File: config.mk
export PLATFORM = asap7
export DESIGN_NAME = memory_stage
export DESIGN_NICKNAME = d
export VERILOG_FILES = /design/src/rtl/memory_stage.sv
export SDC_FILE = /design/constraint.sdc
export NUM_CORES = 1
export LEC_CHECK = 0
export BUFFER_PORTS_ARGS = -buffer_cell BUFx2_ASAP7_75t_R
export CAP_MARGIN = 0
export CORE_AREA = 1 1 12.8 13
export CORNER = BC
export DETAILED_ROUTE_END_ITERATION = 8
export DIE_AREA = 0 0 13.8 14
export PLACE_DENSITY = 0.75
export SLEW_MARGIN = 20
export SYNTH_ARGS = -nofsm -noshare
export SYNTH_HDL_FRONTEND = slang
export SYNTH_SLANG_ARGS = --single-unit
File: constraint.sdc
# times in ps, capacitances in fF
create_clock -name clk -period 410 [get_ports clk]
set_input_delay 20.5 -clock clk [delete_from_list [all_inputs] [get_ports clk]]
set_output_delay 20.5 -clock clk [all_outputs]
set_load 0.5 [all_outputs]
File: src/rtl/memory_stage.sv
// MEM stage: issues one load/store per instruction on a req/ack data port, registers MEM/WB results.
// Latency: ALU ops 1 cycle, memory ops 2+ cycles; stall holds upstream for every ACCESS cycle.
module memory_stage #(
  parameter int DATA_W      = 24,
  parameter int ADDR_W      = 24,
  parameter int RD_W        = 4,
  parameter int ACK_TIMEOUT = 16
) (
  input  logic              clk,
  input  logic              rst_n,
  input  logic              ex_valid,
  input  logic [DATA_W-1:0] ex_alu_result,
  input  logic [DATA_W-1:0] ex_st_data,
  input  logic              ex_mem_read,
  input  logic              ex_mem_write,
  input  logic              ex_wb_en,
  input  logic [RD_W-1:0]   ex_rd,
  output logic              stall,
  output logic              dmem_req,
  output logic              dmem_we,
  output logic [ADDR_W-1:0] dmem_addr,
  output logic [DATA_W-1:0] dmem_wdata,
  input  logic [DATA_W-1:0] dmem_rdata,
  input  logic              dmem_ack,
  output logic [DATA_W-1:0] mem_result,
  output logic              wb_valid,
  output logic              wb_en,
  output logic [RD_W-1:0]   wb_rd,
  output logic [DATA_W-1:0] wb_data,
  output logic              bus_err
);

  typedef enum logic {
    IDLE   = 1'b0,
    ACCESS = 1'b1
  } state_t;

  localparam int CNT_W = $clog2(ACK_TIMEOUT);
  localparam logic [CNT_W-1:0] CNT_LAST = CNT_W'(ACK_TIMEOUT - 1);

  state_t              state_q, state_d;
  logic [CNT_W-1:0]    cnt_q, cnt_d;
  logic                dmem_req_q, dmem_req_d;
  logic                dmem_we_q, dmem_we_d;
  logic [ADDR_W-1:0]   dmem_addr_q, dmem_addr_d;
  logic [DATA_W-1:0]   dmem_wdata_q, dmem_wdata_d;
  logic                pend_wb_en_q, pend_wb_en_d;
  logic [RD_W-1:0]     pend_rd_q, pend_rd_d;
  logic                wb_valid_q, wb_valid_d;
  logic                wb_en_q, wb_en_d;
  logic [RD_W-1:0]     wb_rd_q, wb_rd_d;
  logic [DATA_W-1:0]   wb_data_q, wb_data_d;
  logic                bus_err_q, bus_err_d;

  always_comb begin
    state_d      = state_q;
    cnt_d        = cnt_q;
    dmem_req_d   = dmem_req_q;
    dmem_we_d    = dmem_we_q;
    dmem_addr_d  = dmem_addr_q;
    dmem_wdata_d = dmem_wdata_q;
    pend_wb_en_d = pend_wb_en_q;
    pend_rd_d    = pend_rd_q;
    wb_valid_d   = 1'b0;
    wb_en_d      = 1'b0;
    wb_rd_d      = wb_rd_q;
    wb_data_d    = wb_data_q;
    bus_err_d    = bus_err_q;

    case (state_q)
      IDLE: begin
        if (ex_valid) begin
          if (ex_mem_read || ex_mem_write) begin
            state_d      = ACCESS;
            cnt_d        = '0;
            dmem_req_d   = 1'b1;
            dmem_we_d    = ex_mem_write;
            dmem_addr_d  = ex_alu_result[ADDR_W-1:0];
            dmem_wdata_d = ex_st_data;
            // read+write together behaves as a store, so it never writes a register
            pend_wb_en_d = ex_wb_en & ~ex_mem_write;
            pend_rd_d    = ex_rd;
          end else begin
            wb_valid_d = 1'b1;
            wb_en_d    = ex_wb_en;
            wb_rd_d    = ex_rd;
            wb_data_d  = ex_alu_result;
          end
        end
      end

      ACCESS: begin
        if (dmem_ack) begin
          state_d    = IDLE;
          dmem_req_d = 1'b0;
          wb_valid_d = 1'b1;
          wb_rd_d    = pend_rd_q;
          if (!dmem_we_q) begin
            wb_en_d   = pend_wb_en_q;
            wb_data_d = dmem_rdata;
          end
        end else if (cnt_q == CNT_LAST) begin
          // abort: retire the instruction without a register write and flag the bus
          state_d    = IDLE;
          dmem_req_d = 1'b0;
          bus_err_d  = 1'b1;
          wb_valid_d = 1'b1;
          wb_rd_d    = pend_rd_q;
        end else begin
          cnt_d = cnt_q + CNT_W'(1);
        end
      end

      default: state_d = IDLE;
    endcase
  end

  always_ff @(posedge clk) begin
    if (!rst_n) begin
      state_q      <= IDLE;
      cnt_q        <= '0;
      dmem_req_q   <= 1'b0;
      dmem_we_q    <= 1'b0;
      dmem_addr_q  <= '0;
      dmem_wdata_q <= '0;
      pend_wb_en_q <= 1'b0;
      pend_rd_q    <= '0;
      wb_valid_q   <= 1'b0;
      wb_en_q      <= 1'b0;
      wb_rd_q      <= '0;
      wb_data_q    <= '0;
      bus_err_q    <= 1'b0;
    end else begin
      state_q      <= state_d;
      cnt_q        <= cnt_d;
      dmem_req_q   <= dmem_req_d;
      dmem_we_q    <= dmem_we_d;
      dmem_addr_q  <= dmem_addr_d;
      dmem_wdata_q <= dmem_wdata_d;
      pend_wb_en_q <= pend_wb_en_d;
      pend_rd_q    <= pend_rd_d;
      wb_valid_q   <= wb_valid_d;
      wb_en_q      <= wb_en_d;
      wb_rd_q      <= wb_rd_d;
      wb_data_q    <= wb_data_d;
      bus_err_q    <= bus_err_d;
    end
  end

  assign stall      = (state_q == ACCESS);
  assign dmem_req   = dmem_req_q;
  assign dmem_we    = dmem_we_q;
  assign dmem_addr  = dmem_addr_q;
  assign dmem_wdata = dmem_wdata_q;
  assign wb_valid   = wb_valid_q;
  assign wb_en      = wb_en_q;
  assign wb_rd      = wb_rd_q;
  assign wb_data    = wb_data_q;
  assign mem_result = wb_data_q;
  assign bus_err    = bus_err_q;

endmodule

# After elaboration in Yosys (flattened, before gate mapping)
# Cells that the tools add are included.
[totals]
ff_bits = 91
input_bits = 83
output_inout_bits = 106
elab_cells = 69
[op_classes]
add_sub_neg = 1
eq_ne = 9
mux = 35
bitwise_logic = 4
reduce_logical = 7
[ops]
columns = ["cell", "n"]
rows = [
  ["$mux W24", 4],
  ["$pmux W24 S2", 1],
  ["$mux W4", 8],
  ["$mux W1", 16],
  ["$pmux W4 S2", 2],
  ["$ne A2 B2 Y1 const B", 7],
  ["$reduce_and A3 Y1", 4],
  ["$pmux W1 S2", 4],
  ["$reduce_and A4 Y1", 2],
  ["$add A4 B1 Y4 const B", 1],
  ["$eq A4 B4 Y1 const B", 1],
  ["$ne A3 B2 Y1 const B", 1],
  ["$not A1 Y1", 3],
  ["$and A1 B1 Y1", 1],
  ["$logic_or A1 B1 Y1", 1],
]

# Depth between registers and ports, before layout
# Gate-level depths: netlist of run 1.
[depth]
ltp_word = 4
mapped_depth = 6
ltp_nobuf = 4

# Worst setup path after synthesis of run 1
# OpenSTA, ideal clock, no wires.
[synth_path]
path_type = "register -> register"
startpoint = "register cnt_q[0]"
endpoint = "register wb_rd_q[0], in the netlist wb_rd[0]"
setup_time_ps = 15.1
t_arrival_ps = 149.5
required_ps = 394.9
path_slack_ps = 245.5
stages_incl_launch_ff = 6
n_path_buf = 1
synth_period_minus_slack_ps = 164.5
path_cell_list = "DFFHQNx1 OR4x1 NAND2x2 BUFx6f AND3x1 OA21x2"
[synth_via]
elab_chain_cells = 3
[synth_lines]
columns = ["item", "line_no", "source"]
rows = [
  ["start, declared", "42", "logic [CNT_W-1:0] cnt_q, cnt_d;"],
  ["start signal, assigned", "135", "cnt_q <= cnt_d;"],
  ["$eq A4 B4 Y1", "102", "end else if (cnt_q == CNT_LAST) begin"],
  ["$ne A3 B2 Y1 (no line)", "n/a", ""],
  ["$reduce_and A3 Y1 (no line)", "n/a", ""],
  ["end signal, assigned", "144", "wb_rd_q <= wb_rd_d;"],
  ["end, declared", "51", "logic [RD_W-1:0] wb_rd_q, wb_rd_d;"],
]
# Every way passes these cells.
# A chain may end at the register's enable or synchronous reset.

# Final worst setup path of run 1
[layout_path]
startpoint = "register state_q, in the netlist stall"
endpoint = "register pend_rd_q[0]"
[layout_via]
elab_chain_cells = 2
[layout_lines]
columns = ["item", "line_no", "source"]
rows = [
  ["start, declared", "41", "state_t state_q, state_d;"],
  ["start signal, assigned", "134", "state_q <= state_d;"],
  ["$not A1 Y1 (no line)", "n/a", ""],
  ["$reduce_and A3 Y1 (no line)", "n/a", ""],
  ["end signal, assigned", "141", "pend_rd_q <= pend_rd_d;"],
  ["end, declared", "48", "logic [RD_W-1:0] pend_rd_q, pend_rd_d;"],
]
# Every way passes these cells.

==> results of run 1 <==
-- repair_timing --
action / 4_1_cts / 5_1_grt
setup buffers: 0 / 0
resized for setup: 0 / 0
hold buffers: 76 / 24
setup endpoints to repair: 0 / 0
hold endpoints to repair: 55 / 24
-- layout make-up --
type,count,area [µm²],share of cell area
Clock buffer,10,1.035,0.01269
Multi-Input combinational cell,260,25.60,0.3140
Timing Repair Buffer,292,21.35,0.2618
Tap cell,88,2.566,0.03147
Clock inverter,6,0.5978,0.007331
Sequential cell,91,26.54,0.3254
Inverter,88,3.864,0.04738
-- cell usage in the layout (no fill, tap or decap) --
cell / Yosys / final
AND2x2: 24 / 24
AND3x1: 10 / 10
AND3x2: 1 / 1
AND4x1: 1 / 1
AO21x1: 32 / 32
AO22x1: 1 / 1
AOI21x1: 6 / 6
BUFx2: 48 / 288
BUFx3: 7 / 4
BUFx4: 0 / 9
BUFx4f: 0 / 1
DFFHQNx1: 91 / 91
INVx1: 87 / 87
INVx2: 1 / 1
INVx3: 0 / 1
INVx5: 0 / 4
INVx6: 0 / 1
NAND2x1: 7 / 7
NAND2x2: 1 / 1
NOR2x1: 9 / 9
OA211x2: 81 / 81
OA21x2: 6 / 6
OR2x2: 50 / 50
OR3x1: 28 / 28
OR4x1: 2 / 2
XOR2x2: 1 / 1
-- power groups by stage --
stage	combinational, mW	clock, mW	sequential (mW)
after floorplan	0.141	0	0.390
after global placement	0.189	0	0.391
after detailed placement	0.191	0	0.391
after CTS	0.207	0.200	0.378
after global routing	0.224	0.210	0.380
final	0.214	0.199	0.378
-- final timing paths --
check | to | slack (ps) | cells after the start
min | mem_result[13] | 2 | 3
min reg2reg | bus_err | 37 | 1
max | pend_rd_q[0] | 107 | 5
max reg2reg | pend_rd_q[0] | 107 | 5
-- per-layer routing --
metal / up-vias / share of wire / global-route usage / routed length, µm
M7: - / 0 / 0 / 0
M3: 413 / 0.46 / 0.1829 / 712
M2: 2728 / 0.36 / 0.2000 / 553
M6: 0 / 0 / 0 / 0
M5: 2 / 0.060 / 0.04566 / 92
M1: 2091 / - / - / -
M4: 113 / 0.12 / 0.04025 / 181
-- state kept, by name, indices dropped and copies added (netlist names) --
register and flops:
bus_err 1, cnt_q 4, dmem_addr 24, dmem_req 1, dmem_wdata 24, dmem_we 1
mem_result 24, pend_rd_q 4, pend_wb_en_q 1, stall 1, wb_en 1, wb_rd 4
wb_valid 1
-- critical path, cell delays in order, from the launching register on --
cell and delay, ps:
DFFHQNx1 78, INVx2 38, OR3x1 57, BUFx3 39
NAND2x1 21, OA211x2 22
-- through the flow --
step                      setup slack, ps  power [mW]  cell area, µm²
after floorplan                     245.5      0.5305           61.13
after detailed placement            105.6      0.5824           72.62
after global routing                91.53      0.8139           81.55
after global placement              113.1      0.5801           72.62
final                               107.4      0.7907           81.55
after CTS                           109.7      0.7859           79.80
-- cells by family after synthesis --
| group | share of synthesized area |
|---|---|
| buffers and inverters | 0.1472 |
| AND/OR/NAND/NOR | 0.1922 |
| AO/OA/AOI/OAI | 0.2239 |
| flip-flops | 0.4341 |
| XOR/XNOR | 0.002623 |
==> reports/metrics.cfg, run 1 <==
[run_status]
outcome = finished, final reports clean

[route]
ant_nets = 0
vias = 5347
post_drt_wl_per_cell_um = 1.843
drt_iter0_markers = 135
drc_errors = 0
drt-total-wl_um = 1539
firstDrtPassIters = 4
via_per_inst = 6.404

[power]
p_comb_frac = 0.270
swShare = 0.2798
clkPwrFrac = 0.251
p_int_mw = 0.5694
power_leakage_nw = 52.87
pwr-share-seq = 0.478
peakVddDrop_uv = 2291
switchingPower_mw = 0.2212
p_per_area_nw_per_um2 = 9696

[timing]
hold_violations = 0
fmax_ghz = 3.305
rsz0062_at_grt = false
slew_violations = 0
fin_crit_ps = 302.6
fin_hold_ws_ps = 2.007
worst_pin_slew_ps = 240.2
setup_violations = 0
fin_setup_tns_ps = 0
skew_ps = 3.465
max-slew-margin-rel = 0.2494
finalCritPeriodShare = 0.7380

[worst_setup_path]
r2r-start = stall
startpoint_type = flop
cp_max_fo = 46
cp-end-kind = flop
arrival_ps = 343
crit_start = stall
cp.required_ps = 450
critical_path_class = reg -> reg

[finish]
final_layout_size_suffix_gt1_frac = 0.6332
utilization = 0.5831
layout.cells.non_filler = 835
fin_nets = 825
antennaDiodeCount = 0
synthToLayoutAreaGrowth_pct = 33.39
fillers = 693

[synthesis]
synthFlopType = DFFHQNx1
synth_top_area_cell = DFFHQNx1
synth_top_cell_area_share = 0.4341
syn_inst = 501
ys_warn_count = 1
synth_nets = 584
ys_seq_area_frac = 0.4341
syn_area_um2 = 61.13
synth_seq_cells = 91
async_flop_share = 0
ys_top_cells_by_count = DFFHQNx1 (91), INVx1 (87), OA211x2 (81)
synthDistinctLibCells = 22
synth.avg_cell_area_um2 = 0.1220
yosys-top-cells-area = DFFHQNx1 (43%), OA211x2 (15%), OR2x2 (7.2%)
synth_most_common_cell = DFFHQNx1

[clock_tree]
ctsRootBufferMaster = BUFx4
cts_tree = built
clock_path_buffers = 2
ctsHtreeMaxLevel = 3
cts_sinks = 91
clk_pin_slew_ps = 22
insertion_delay_ps = 49
numCtsBuffers = 9

[die]
io_pins = 189
die_height_um = 14
die_x_um = 13.80
fp.dieArea_um2 = 193.2
rows = 44
start_util = 0.4371
core_um2 = 139.9

[global_route]
grt_start_max_net_pins = 91
grt_pass1_wl_um = 2385
grt_pass1_vias = 5114
gr-total-overflow = 0
grt.total_usage = 0.09541

[flow_run]
max_cap_violations = 0

[placed_design]
placed_cells = 719
dp_hpwl_um = 1031
port-buffer-count = 188
gp_congestion = 0.5489

[hold_path]
min-delay-start = dmem_rdata[13]
hold_class = in -> reg

No activity file was read; power rests on OpenSTA's default activity.
==> run 2: changes to the inputs <==
PLACE_DENSITY = 0.78   (was 0.75)
clock period = 260 ps   (was 410 ps; I/O delays follow)
==> run 2 against run 1 <==
  * Critical path depth is 1 lower
  * Sequential share of layout area is 1.0 points lower
  * First-iteration DRC count stayed put
  * Register-to-register slack worse by 58 ps
  * Critical path type unchanged
  * Design area is 3.2% higher
  * Non-clock buffer count is 36 higher
  * Global-route usage is 0.30 points higher
  * Wire length is 2.3% higher
  * Maximum frequency is 44% higher
==> reports/metrics.cfg, run 2 (same netlist as run 1, synthesis figures left out) <==
[hold_path]
min-delay-start = ex_mem_write
hold_class = in -> reg
worstHoldEndpoint = dmem_we
whs_path_depth = 4  ; +1

[route]
wl_m2_um = 555  ; +0.36%
wl_m4_um = 183  ; +1.1%
vias = 5486  ; +2.6%
firstDrtPassIters = 4  ; unchanged
post_drt_wl_per_cell_um = 1.810  ; -1.8%
drt_iter0_markers = 135  ; unchanged
drt-total-wl_um = 1575  ; +2.3%
via_per_inst = 6.306  ; -1.5%
drc_errors = 0  ; unchanged
dr_wl_m3_um = 747  ; +4.9%
ant_nets = 0  ; unchanged

[die]
io_pins = 189  ; unchanged
die_height_um = 14  ; unchanged
rows = 44  ; unchanged
start_util = 0.4371  ; unchanged
fp.dieArea_um2 = 193.2  ; unchanged
die_x_um = 13.80  ; unchanged
core_um2 = 139.9  ; unchanged

[timing]
hold_violations = 0  ; unchanged
worst_pin_slew_ps = 155.2  ; -84.96 ps
finalCritPeriodShare = 0.8086  ; +0.07058
fin_setup_tns_ps = 0  ; unchanged
finalWorstSetupSlack_ps = 49.77  ; -57.65 ps
fmax_ghz = 4.757  ; +44%
skew_ps = 2.872  ; -0.5930 ps
rsz0062_at_grt = false
fin_crit_ps = 210.2  ; -92.35 ps
slew_violations = 0  ; unchanged
setup_violations = 0  ; unchanged
max-slew-margin-rel = 0.5149  ; +0.2655

[finish]
utilization = 0.6019  ; +0.01877
fin_nets = 861  ; +4.4%
final_common_cell = BUFx2
antennaDiodeCount = 0  ; unchanged
final_layout_size_suffix_gt1_frac = 0.6496  ; +0.01642
final_cell_mix = BUFx2 (322), DFFHQNx1 (91), INVx1 (87)
synthToLayoutAreaGrowth_pct = 37.68

[clock_tree]
ctsRootBufferMaster = BUFx4
ctsHtreeMaxLevel = 3  ; unchanged
postCtsSetupBuffers = 0  ; unchanged
cts_sinks = 91  ; unchanged
clk_pin_slew_ps = 20  ; -3 ps
clock_path_buffers = 2  ; unchanged
numCtsBuffers = 9  ; unchanged
cts_resized = 0  ; unchanged
insertion_delay_ps = 48  ; about the same
cts_tree = built

[power]
p_per_area_nw_per_um2 = 14850  ; +53%
power_leakage_nw = 54.50  ; +3.1%
peakVddDrop_uv = 3545  ; +55%

[worst_setup_path]
rr_endpoint = mem_result[3]
critical_path_class = reg -> reg
r2r-start = stall
worst_r2r_path_depth = 4  ; -1
arrival_ps = 257  ; -86 ps
cp.required_ps = 307  ; -143 ps
rrSetupSlack_ps = 50  ; -58 ps
cp_max_fo = 39  ; -15%
cp-end-kind = flop
startpoint_type = flop

[global_route]
grt_start_max_net_pins = 55  ; -40%
gr-total-overflow = 0  ; unchanged
grt_pass1_wl_um = 2471  ; +3.6%
grt.total_usage = 0.09843  ; +0.003014
grt_pass1_vias = 5356  ; +4.7%

[flow_run]
max_cap_violations = 0  ; unchanged

[placed_design]
dp_hpwl_um = 1005  ; -2.6%
place_ws_ps = 43.62  ; -61.95 ps
gp_congestion = 0.5609  ; +2.2%
port-buffer-count = 188  ; unchanged

[run_status]
outcome = finished, final reports clean

run 2: routing by layer:
| layer | share of wire | up-vias | track usage |
|---|---|---|---|
| M1 | - | 2162 | - |
| M2 | 0.35 | 2812 | 0.1997 |
| M3 | 0.47 | 408 | 0.1986 |
| M4 | 0.12 | 104 | 0.04127 |
| M5 | 0.056 | 0 | 0.04200 |
| M6 | 0 | 0 | 0 |
| M7 | 0 | - | 0 |
run 2: cell type report:
class,count,area (µm²)
tap,88,2.566
sequential,91,26.54
timing repair buffer,328,24.07
clock buffer,14,1.458
inverter,88,3.864
fill,654,55.68
multi-input combinational,260,25.60
clock inverter,1,0.07290
run 2: worst max path at each step:
stage,startpoint,to,cells past startpoint,slack (ps)
global placement,stall,mem_result[4],4,48
CTS,stall,mem_result[5],4,49
finish,stall,mem_result[3],4,50
global route,stall,mem_result[1],4,41
detailed placement,stall,mem_result[5],4,44
floorplan,cnt_q[0],wb_rd[0],5,95
run 2: worst max-delay path, cell delays in order, from the launching register on:
cell and delay, ps:
DFFHQNx1 45, BUFx3 41, AND3x2 34, NOR2x1 43, OA211x2 37
run 2: per-stage QoR:
stage | hold WS [ps] | instance area [µm²] | total power [mW] | cells
global placement | 35.43 | 72.94 | 0.9135 | 722
floorplan | 20.38 | 61.13 | 0.8366 | 501
CTS | 0.09274 | 84.17 | 1.249 | 870
global route | 0.1040 | 84.17 | 1.282 | 870
finish | 2.596 | 84.17 | 1.250 | 870
detailed placement | 35.53 | 72.94 | 0.9177 | 722
run 2: timing repair:
item | in CTS | in global routing
endpoints found under the hold margin | 80 | 0
hold buffers | 133 | 0
endpoints found under the setup margin | 0 | 0
run 2: where the power goes:
group          total (mW)  internal [mW]  leakage (nW)  switching (mW)
combinational       0.350          0.214          38.6           0.136
sequential          0.596          0.581          14.7          0.0147
clock               0.304          0.127          1.13           0.177
total                1.25          0.922          54.5           0.327
==> run 3: changes to the inputs <==
PLACE_DENSITY = 0.75   (was 0.78)
clock period = 210 ps   (was 260 ps; I/O delays follow)
==> run 3 against run 2 <==
  * Final cell count up 1.0%
  * Design area up 1.5%
  * Combinational power up 25%
  * Global-route usage up 0.48 points
  * Maximum frequency up 5.9%
  * First-iteration DRC count down 20%
  * Core utilization up 0.90 points
  * Clock power up 46%
==> reports/metrics.cfg, run 3 (same netlist as run 1, synthesis figures left out) <==
[run_status]
outcome = finished, final reports clean

[power]
power_leakage_nw = 55.72  ; +2.2%
peakVddDrop_uv = 6388  ; +80%
p_per_area_nw_per_um2 = 18970  ; +28%
finalPower_mw = 1.620  ; +30%

[timing]
hold_violations = 0  ; unchanged
skew_ps = 2.604  ; -0.2675 ps
max-slew-margin-rel = 0.6577  ; +0.1428
worst_pin_slew_ps = 109.5  ; -45.69 ps
fin_crit_ps = 198.5  ; -11.74 ps
finalCritPeriodShare = 0.9452  ; +0.1366
slew_violations = 0  ; unchanged
rsz0062_at_grt = false
fmax_ghz = 5.038  ; +5.9%
setup_violations = 0  ; unchanged
fin_setup_tns_ps = 0  ; unchanged

[global_route]
grt.total_usage = 0.1032  ; +0.004820
grt_pass1_vias = 5498  ; +2.7%
grt_start_max_net_pins = 48  ; -13%
grt_pass1_wl_um = 2572  ; +4.1%
gr-total-overflow = 0  ; unchanged

[worst_setup_path]
r2r-start = stall
worstPathCellList = BUFx3 -> AND3x2 -> NOR2x1 -> OA211x2
cp-end-kind = flop
worst_r2r_path_depth = 4  ; unchanged
arrival_ps = 245  ; -12 ps
critical_path_class = reg -> reg
crit_slowest_cell = DFFHQNx1
startpoint_type = flop
worst-path-stages = 4  ; unchanged
rrSetupSlack_ps = 12  ; -38 ps
cp_num_buf_inv = 1  ; unchanged
cp_max_fo = 24  ; -38%
path_delay_family = simple AND/OR/NAND/NOR gates
cp.required_ps = 256  ; -51 ps
critPathMaxStageDelay_ps = 52  ; +6 ps
crit_start = stall

[die]
start_util = 0.4371  ; unchanged
rows = 44  ; unchanged
io_pins = 189  ; unchanged
die_x_um = 13.80  ; unchanged
fp.dieArea_um2 = 193.2  ; unchanged
die_height_um = 14  ; unchanged
core_um2 = 139.9  ; unchanged

[clock_tree]
clock_path_buffers = 2  ; unchanged
cts_tree = built
ctsHtreeMaxLevel = 3  ; unchanged
cts_sinks = 91  ; unchanged
clk_pin_slew_ps = 20  ; about the same
numCtsBuffers = 9  ; unchanged
ctsRootBufferMaster = BUFx4
postCtsSetupBuffers = 0  ; unchanged
insertion_delay_ps = 48  ; about the same

[route]
drt-total-wl_um = 1619  ; +2.8%
drc_errors = 0  ; unchanged
firstDrtPassIters = 4  ; unchanged
ant_nets = 0  ; unchanged
vias = 5469  ; -0.31%
post_drt_wl_per_cell_um = 1.842  ; +1.7%
drt_iter0_markers = 108  ; -20%
via_per_inst = 6.222  ; -1.3%

[finish]
synthToLayoutAreaGrowth_pct = 39.73
antennaDiodeCount = 0  ; unchanged
fin_nets = 870  ; +1.0%
final_layout_size_suffix_gt1_frac = 0.6536  ; +0.003987
final_common_cell = BUFx2
fillers = 659  ; +0.76%
final_cell_mix = BUFx2 (327), DFFHQNx1 (91), INVx1 (87)

[hold_path]
min-delay-start = ex_st_data[0]
hold_class = in -> reg
whs_path_depth = 4  ; unchanged

[flow_run]
max_cap_violations = 0  ; unchanged

[placed_design]
gp_congestion = 0.5627  ; +0.32%
dp_hpwl_um = 1075  ; +7.0%
port-buffer-count = 188  ; unchanged

## run 3: cell types whose count changed in the layout (fill, tap and decap cells not counted)
cell / previous run / this run
BUFx24: 0 / 1
BUFx12: 0 / 1
BUFx3: 6 / 10
BUFx2: 322 / 327
BUFx6f: 1 / 3
INVx3: 1 / 0
BUFx4f: 4 / 1
## run 3: worst min-delay path, cell delays in order
cell     delay [ps]
BUFx2            10
BUFx2            12
BUFx2            12
OA211x2          21
## run 3: stage by stage
stage          utilization  instances  area (µm²)  hold slack (ps)  worst slack [ps]
2_1_floorplan            -        501       61.13            17.88             45.49
3_3_place_gp        0.5262        728       73.59            32.86             14.28
3_5_place_dp        0.5262        728       73.59            33.05             10.85
4_1_cts             0.6108        879       85.42            2.772             15.94
5_1_grt             0.6108        879       85.42            1.643             4.182
6_report            0.6108        879       85.42            5.042             11.50
## run 3: worst paths after layout
kind                                       end
worst max-delay path            mem_result[20]
worst min-delay path             dmem_wdata[0]
worst max register to register  mem_result[20]
worst min register to register         bus_err
## run 3: timing repair
action / CTS / global route
resized for setup: 0 / 0
hold buffers: 136 / 0
hold endpoints to repair: 83 / 0
## run 3: where the power goes
| group | switching (mW) | internal, mW | leakage [nW] | total, mW |
|---|---|---|---|---|
| combinational | 0.171 | 0.267 | 39.4 | 0.438 |
| clock | 0.217 | 0.227 | 1.59 | 0.444 |
| sequential | 0.0186 | 0.719 | 14.7 | 0.738 |
## run 3: per-layer routing
| metal | vias up | track usage | wire [µm] |
|---|---|---|---|
| M7 | - | 0 | 0 |
| M6 | 0 | 0 | 0 |
| M5 | 0 | 0.04092 | 87 |
| M4 | 108 | 0.04533 | 206 |
| M3 | 415 | 0.2075 | 760 |
| M2 | 2766 | 0.2111 | 565 |
| M1 | 2180 | - | - |
## run 3: layout make-up
| type | count | area, µm² | share of cell area |
|---|---|---|---|
| multi-input cells | 260 | 25.60 | 0.2997 |
| clock buffers | 15 | 1.925 | 0.02253 |
| well taps | 88 | 2.566 | 0.03004 |
| flip-flops and latches | 91 | 26.54 | 0.3106 |
| repair buffers | 337 | 24.93 | 0.2919 |
| inverters | 88 | 3.864 | 0.04523 |
